==> src/rtl/voc_pkg.sv <==
// rtl/voc_pkg.sv - shared vocoder widths and FIFO entry sizing
package voc_pkg;

  localparam int VOC_WIDTH = 3;
  localparam int VOC_SIZE  = 8;

  // Each FIFO entry carries the burst-start tag above the sample bits.
  function automatic int entry_width(input int width);
    return width + 1;
  endfunction

  localparam int VOC_ENTRY_W = entry_width(VOC_WIDTH);

endpackage

==> src/rtl/voc_out_fifo_if.sv <==
// rtl/voc_out_fifo_if.sv - sample input and sink handshake bundle for voc_out_fifo
interface voc_out_fifo_if #(
  parameter int WIDTH = 3
);

  logic             in_valid;
  logic [WIDTH-1:0] in_data;
  logic             out_ready;
  logic             out_valid;
  logic [WIDTH-1:0] out_data;
  logic             out_first;
  logic             out_last;

  modport master (
    output in_valid, in_data, out_ready,
    input  out_valid, out_data, out_first, out_last
  );

  modport slave (
    input  in_valid, in_data, out_ready,
    output out_valid, out_data, out_first, out_last
  );

endinterface

==> src/rtl/voc_fifo_mem.sv <==
// rtl/voc_fifo_mem.sv - DEPTH x EW register array, sync write, async read
module voc_fifo_mem #(
  parameter int DEPTH = 16,
  parameter int EW    = 4,
  parameter int AW    = $clog2(DEPTH)
) (
  input  logic          clk,
  input  logic          we,
  input  logic [AW-1:0] wr_ptr,
  input  logic [EW-1:0] wr_data,
  input  logic [AW-1:0] rd_ptr,
  output logic [EW-1:0] rd_data
);

  logic [EW-1:0] mem [DEPTH];

  always_ff @(posedge clk) begin
    if (we) mem[wr_ptr] <= wr_data;
  end

  assign rd_data = mem[rd_ptr];

endmodule

==> src/rtl/voc_out_fifo.sv <==
// rtl/voc_out_fifo.sv - FWFT output FIFO for vocoder playback with burst/frame tags
module voc_out_fifo
  import voc_pkg::*;
#(
  parameter int WIDTH  = VOC_WIDTH,
  parameter int DEPTH  = 16,
  parameter int FRAME  = VOC_SIZE,
  parameter int DROP_W = 8
) (
  input  logic                     clk,
  input  logic                     rst_n,
  voc_out_fifo_if.slave            bus,
  output logic [$clog2(DEPTH):0]   level,
  output logic                     overflow,
  output logic [DROP_W-1:0]        drop_cnt,
  input  logic                     clr_ovf
);

  localparam int AW = $clog2(DEPTH);
  localparam int LW = AW + 1;
  localparam int EW = entry_width(WIDTH);
  localparam int FW = (FRAME > 1) ? $clog2(FRAME) : 1;

  logic [AW-1:0] wr_ptr, rd_ptr;
  logic [FW-1:0] frame_cnt;
  logic          prev_valid;
  logic [EW-1:0] rd_entry;
  logic          full, push, pop, drop, first_tag;

  assign full      = (level == LW'(DEPTH));
  assign pop       = bus.out_valid && bus.out_ready;
  // A full FIFO still takes a sample when the head leaves in the same cycle.
  assign push      = bus.in_valid && (!full || pop);
  assign drop      = bus.in_valid && full && !pop;
  assign first_tag = bus.in_valid && !prev_valid;

  voc_fifo_mem #(
    .DEPTH (DEPTH),
    .EW    (EW),
    .AW    (AW)
  ) u_mem (
    .clk     (clk),
    .we      (push),
    .wr_ptr  (wr_ptr),
    .wr_data ({first_tag, bus.in_data}),
    .rd_ptr  (rd_ptr),
    .rd_data (rd_entry)
  );

  assign bus.out_valid = (level != '0);
  assign bus.out_data  = rd_entry[WIDTH-1:0];
  assign bus.out_first = bus.out_valid && rd_entry[WIDTH];
  assign bus.out_last  = bus.out_valid && (frame_cnt == FW'(FRAME - 1));

  always_ff @(posedge clk or negedge rst_n) begin
    if (!rst_n) begin
      wr_ptr     <= '0;
      rd_ptr     <= '0;
      level      <= '0;
      prev_valid <= 1'b0;
    end else begin
      prev_valid <= bus.in_valid;
      if (push) wr_ptr <= wr_ptr + AW'(1);
      if (pop)  rd_ptr <= rd_ptr + AW'(1);
      if (push && !pop)      level <= level + LW'(1);
      else if (pop && !push) level <= level - LW'(1);
    end
  end

  always_ff @(posedge clk or negedge rst_n) begin
    if (!rst_n) begin
      frame_cnt <= '0;
    end else if (pop) begin
      frame_cnt <= bus.out_last ? '0 : frame_cnt + FW'(1);
    end
  end

  // Clear takes priority over a drop landing in the same cycle.
  always_ff @(posedge clk or negedge rst_n) begin
    if (!rst_n) begin
      overflow <= 1'b0;
      drop_cnt <= '0;
    end else if (clr_ovf) begin
      overflow <= 1'b0;
      drop_cnt <= '0;
    end else if (drop) begin
      overflow <= 1'b1;
      if (drop_cnt != {DROP_W{1'b1}}) drop_cnt <= drop_cnt + DROP_W'(1);
    end
  end

endmodule

==> src/flat_wrapper.sv <==
// flat-port wrapper written by rule: the top's interface ports become plain ports
module voc_out_fifo_flat import voc_pkg::*;
#(
  parameter int WIDTH  = VOC_WIDTH,
  parameter int DEPTH  = 16,
  parameter int FRAME  = VOC_SIZE,
  parameter int DROP_W = 8
)
  (clk, rst_n, level, overflow, drop_cnt, clr_ovf, bus_in_valid, bus_in_data, bus_out_ready, bus_out_valid, bus_out_data, bus_out_first, bus_out_last);
  voc_out_fifo_if #(.WIDTH(WIDTH)) bus_i ();
  input  logic clk;
  input  logic rst_n;
  output logic [$clog2(DEPTH):0] level;
  output logic overflow;
  output logic [DROP_W-1:0] drop_cnt;
  input  logic clr_ovf;
  input wire logic [$bits(bus_i.in_valid)-1:0] bus_in_valid;
  input wire logic [$bits(bus_i.in_data)-1:0] bus_in_data;
  input wire logic [$bits(bus_i.out_ready)-1:0] bus_out_ready;
  output wire logic [$bits(bus_i.out_valid)-1:0] bus_out_valid;
  output wire logic [$bits(bus_i.out_data)-1:0] bus_out_data;
  output wire logic [$bits(bus_i.out_first)-1:0] bus_out_first;
  output wire logic [$bits(bus_i.out_last)-1:0] bus_out_last;
  assign bus_i.in_valid = bus_in_valid;
  assign bus_i.in_data = bus_in_data;
  assign bus_i.out_ready = bus_out_ready;
  assign bus_out_valid = bus_i.out_valid;
  assign bus_out_data = bus_i.out_data;
  assign bus_out_first = bus_i.out_first;
  assign bus_out_last = bus_i.out_last;
  voc_out_fifo #(.WIDTH(WIDTH), .DEPTH(DEPTH), .FRAME(FRAME), .DROP_W(DROP_W)) u_core (.clk(clk), .rst_n(rst_n), .bus(bus_i), .level(level), .overflow(overflow), .drop_cnt(drop_cnt), .clr_ovf(clr_ovf));
endmodule
==> config.mk <==
export PLATFORM = ihp-sg13g2
export DESIGN_NAME = voc_out_fifo_flat
export DESIGN_NICKNAME = d
export VERILOG_FILES = /design/src/rtl/voc_pkg.sv /design/src/rtl/voc_out_fifo_if.sv /design/src/rtl/voc_fifo_mem.sv /design/src/rtl/voc_out_fifo.sv /design/src/flat_wrapper.sv
export SDC_FILE = /design/constraint.sdc
export NUM_CORES = 1
export LEC_CHECK = 0
export ABC_AREA = 1
export BUFFER_PORTS_ARGS = -buffer_cell sg13g2_buf_2
export CELL_PAD_IN_SITES_DETAIL_PLACEMENT = 1
export CELL_PAD_IN_SITES_GLOBAL_PLACEMENT = 1
export CORE_ASPECT_RATIO = 0.5
export CORE_MARGIN = 20
export CORE_UTILIZATION = 40
export CTS_BUF_LIST = sg13g2_buf_4 sg13g2_buf_8
export CTS_CLUSTER_DIAMETER = 50
export DETAILED_ROUTE_END_ITERATION = 7
export PLACE_DENSITY_LB_ADDON = 0.1
export SYNTH_ARGS = -nofsm -noshare
export SYNTH_HDL_FRONTEND = slang
export SYNTH_SLANG_ARGS = --single-unit
==> constraint.sdc <==
create_clock -name clk -period 1.5 [get_ports clk]
set_clock_uncertainty 0.05 [all_clocks]
set_input_delay 0.15 -clock clk [delete_from_list [all_inputs] [get_ports clk]]
set_output_delay 0.15 -clock clk [all_outputs]
set_load 0.01 [all_outputs]
==> metrics.txt <==
mean routed wirelength per cell=25.4 um; area share of the largest cell type after synthesis=0.566; Starting DRT DRC Count=130; commonest cells after routing, fill and taps aside=nand2_1, dfrbpq_1, o21ai_1; FF-to-FF Start=u_core.level[2]$_DFFE_PN0P_; Mapped Area=0.00779 mm2; worst rel slew slack=0.889; share of cells above drive strength 1=0.158; min cycle time layout=between 1 and 1.5 ns; Initial Utilization=0.419; die width=237 um; syn_area_per_cell=16.2 um2; GRT overflow=0; worst min-delay path category=primary input to register; Mapped Cells=480; crit path DAT=1.22 ns; row cnt=25; number of synthesized register bits=90; vias=3545; synthesis warning total=1; Hold Startpoint=bus_out_ready; largest net degree at the start of global routing=17; CORE AREA=0.0186 mm2; max-fanout violation count=1; worst-path maximum fanout=7; RSZ-0062 raised after global routing=yes; dpl hpwl=12200 um; GP Congestion=approximately 0.5; Max stage delay on crit path=0.23 ns; initial antenna violation count=0; FF/Latch Area=0.00441 mm2; Num Clock Sinks=90; critical path required time=approximately 1.3 ns; Initial DRT Pass Iterations=4; P_leak=576 nW; via/cell ratio=between 5 and 6; # Taps=0; endpoints failing setup=0; Max-cap violations=0; hold endpoint=u_core.frame_cnt[2]$_DFFE_PN0P_; Synth Flop Type=dfrbpq_1; Finished Layout Cells=619; fill cell count=1275; H-tree levels=4; maximum vdd drop=17.4 mV; startpoint types=register; most frequent CP cell=nand3_1; status=finished, violations left; vias in the first global route=3817; reg2reg path depth=8; fin nets=623; fin. max-slew vios=0; R2R Setup Slk=0.17 ns; post-synth cell types=23; CP max-delay cell=dfrbpq_2; Setup crit end kind=output port; Inserted Diodes=0; Final period util=0.950; CTS root buf=buf_8; failing checks=max-fanout violations; deepest clock path buffer count=2; fmax=702 MHz; crit-path cells=buf_1 > inv_1 > buf_2 > nand2b_1 > nand3_1 > nand3_1 > nand3_1 > a21oi_1 > buf_2; area of the multi-input gates=between 0.003 and 0.004 mm2; Top Ports=28; TritonCTS clock tree=built; post-route ant nets=0; hold depth=2; Pwr per Cell Area=a little under 1000 mW/mm2; Final Hold Vio Count=0; Synth area leaders=dfrbpq_1, o21ai_1, nand2_1; RR Endpoint=u_core.u_mem.mem[2][1]$_DFFE_PP_; Synth-to-Final Area Change=18.3%; clk slew on worst S/H paths=0.03 ns; post-synth top area cell=dfrbpq_1; clock latency on the worst-skew pair=roughly 0.23 ns; global-route wire length before repair=24700 um; Num CTS Buffers=17; chip height=139 um; Design Power=8.94 mW; most common cell after layout, fill and taps aside=nand2_1; Worst-Margin Slew=0.279 ns; sequential share of the synthesized area=0.566; Die ar.=0.0329 mm2; Cells after DPL=587; total global-route track usage=0.0662; DRC viols=0; CP Class=register to output port; final WL=15700 um; Port Buf Inserts=27
area by class of cell:
type,instances,share of cell area
Clock buffer,17,0.0435
Clock inverter,6,0.00354
Inverter,28,0.0173
Multi-Input combinational cell,349,0.339
Sequential cell,90,0.479
Tie cell,64,0.0504
Timing Repair Buffer,65,0.0670
critical path: cells and delay by family, from the launching register on:
kind,cells,cell delay [ns]
AND/OR/NAND/NOR,4,0.26
flip-flops,1,0.23
AO/OA/AOI/OAI,1,0.10
buffers and inverters,4,0.40
state kept, by name, indices dropped and copies added, names as in the netlist:
| signal | flops |
|---|---|
| u_core.u_mem.mem | 64 |
| u_core.drop_cnt | 8 |
| u_core.level | 5 |
| u_core.rd_ptr | 4 |
| u_core.wr_ptr | 4 |
| u_core.frame_cnt | 3 |
| u_core.overflow | 1 |
| u_core.prev_valid | 1 |
per-stage QoR:
stage | TNS, ns | area [um2] | setup slack [ns] | hold slack (ns) | util
final | 0 | 9210 | 0.0755 | 0.0410 | 0.495
after detailed placement | 0 | 8630 | 0.112 | 0.226 | 0.464
after floorplan | 0 | 8240 | 0.301 | 0.132 | -
after global placement | 0 | 8630 | 0.167 | 0.227 | 0.464
after CTS | 0 | 9120 | 0.00376 | 0.0179 | 0.490
after global routing | -0.0780 | 9210 | -0.0429 | 0.0302 | 0.495
Yosys cell counts (2+ instances only):
| master | instances |
|---|---|
| nor2_2 | 7 |
| nand2_1 | 89 |
| nand2b_1 | 27 |
| buf_1 | 12 |
| nor2_1 | 32 |
| a21oi_1 | 20 |
| nand3_1 | 34 |
| inv_2 | 2 |
| nor2b_2 | 2 |
| nand4_1 | 2 |
| o21ai_1 | 76 |
| nor3_2 | 4 |
| nor3_1 | 8 |
| dfrbpq_1 | 90 |
| xnor2_1 | 10 |
| a221oi_1 | 4 |
| nor2b_1 | 10 |
| nand2_2 | 21 |
| inv_1 | 26 |
power by group:
part	switching (mW)	internal (mW)
sequential	0.451	4.62
clock	0.636	0.838
combinational	1.37	1.02
total	2.45	6.48
routing by layer:
| layer | share of wire | wire length (um) | GRT usage |
|---|---|---|---|
| Metal2 | 0.51 | 7940 | 0.150 |
| Metal3 | 0.48 | 7540 | 0.118 |
| Metal4 | 0.014 | 217 | 0 |
| Metal5 | 0 | 0 | 0 |
worst max path at each step:
stage | startpoint | endpoint | slack, ns
finish | u_core.rd_ptr[0]$_DFFE_PN0P_ | bus_out_first | 0.08
floorplan | u_core.level[0]$_DFFE_PN0P_ | u_core.level[2]$_DFFE_PN0P_ | 0.30
CTS | u_core.rd_ptr[0]$_DFFE_PN0P_ | bus_out_first | 0.004
detailed placement | u_core.level[2]$_DFFE_PN0P_ | u_core.u_mem.mem[2][1]$_DFFE_PP_ | 0.11
global placement | u_core.level[2]$_DFFE_PN0P_ | u_core.u_mem.mem[2][3]$_DFFE_PP_ | 0.17
global route | u_core.rd_ptr[0]$_DFFE_PN0P_ | bus_out_data[2] | -0.04
repair_timing:
item / CTS / global route
hold buffers: 2 / 0
setup endpoints to repair: 4 / 19
pin swaps: 2 / 3
gates resized for setup: 5 / 11
hold endpoints to repair: 3 / 0
setup buffers: 2 / 5
logic make-up (layout without fill, tap and decap cells):
group | count (synthesis) | after routing | synth area share
AO/OA/AOI/OAI | 102 | 102 | 0.123
XOR/XNOR | 11 | 11 | 0.0205
buffers and inverters | 40 | 116 | 0.0312
flip-flops | 90 | 90 | 0.566
other | 1 | 64 | 0.000932
AND/OR/NAND/NOR | 236 | 236 | 0.258
Note: power is estimated with default switching activity, not from simulation.
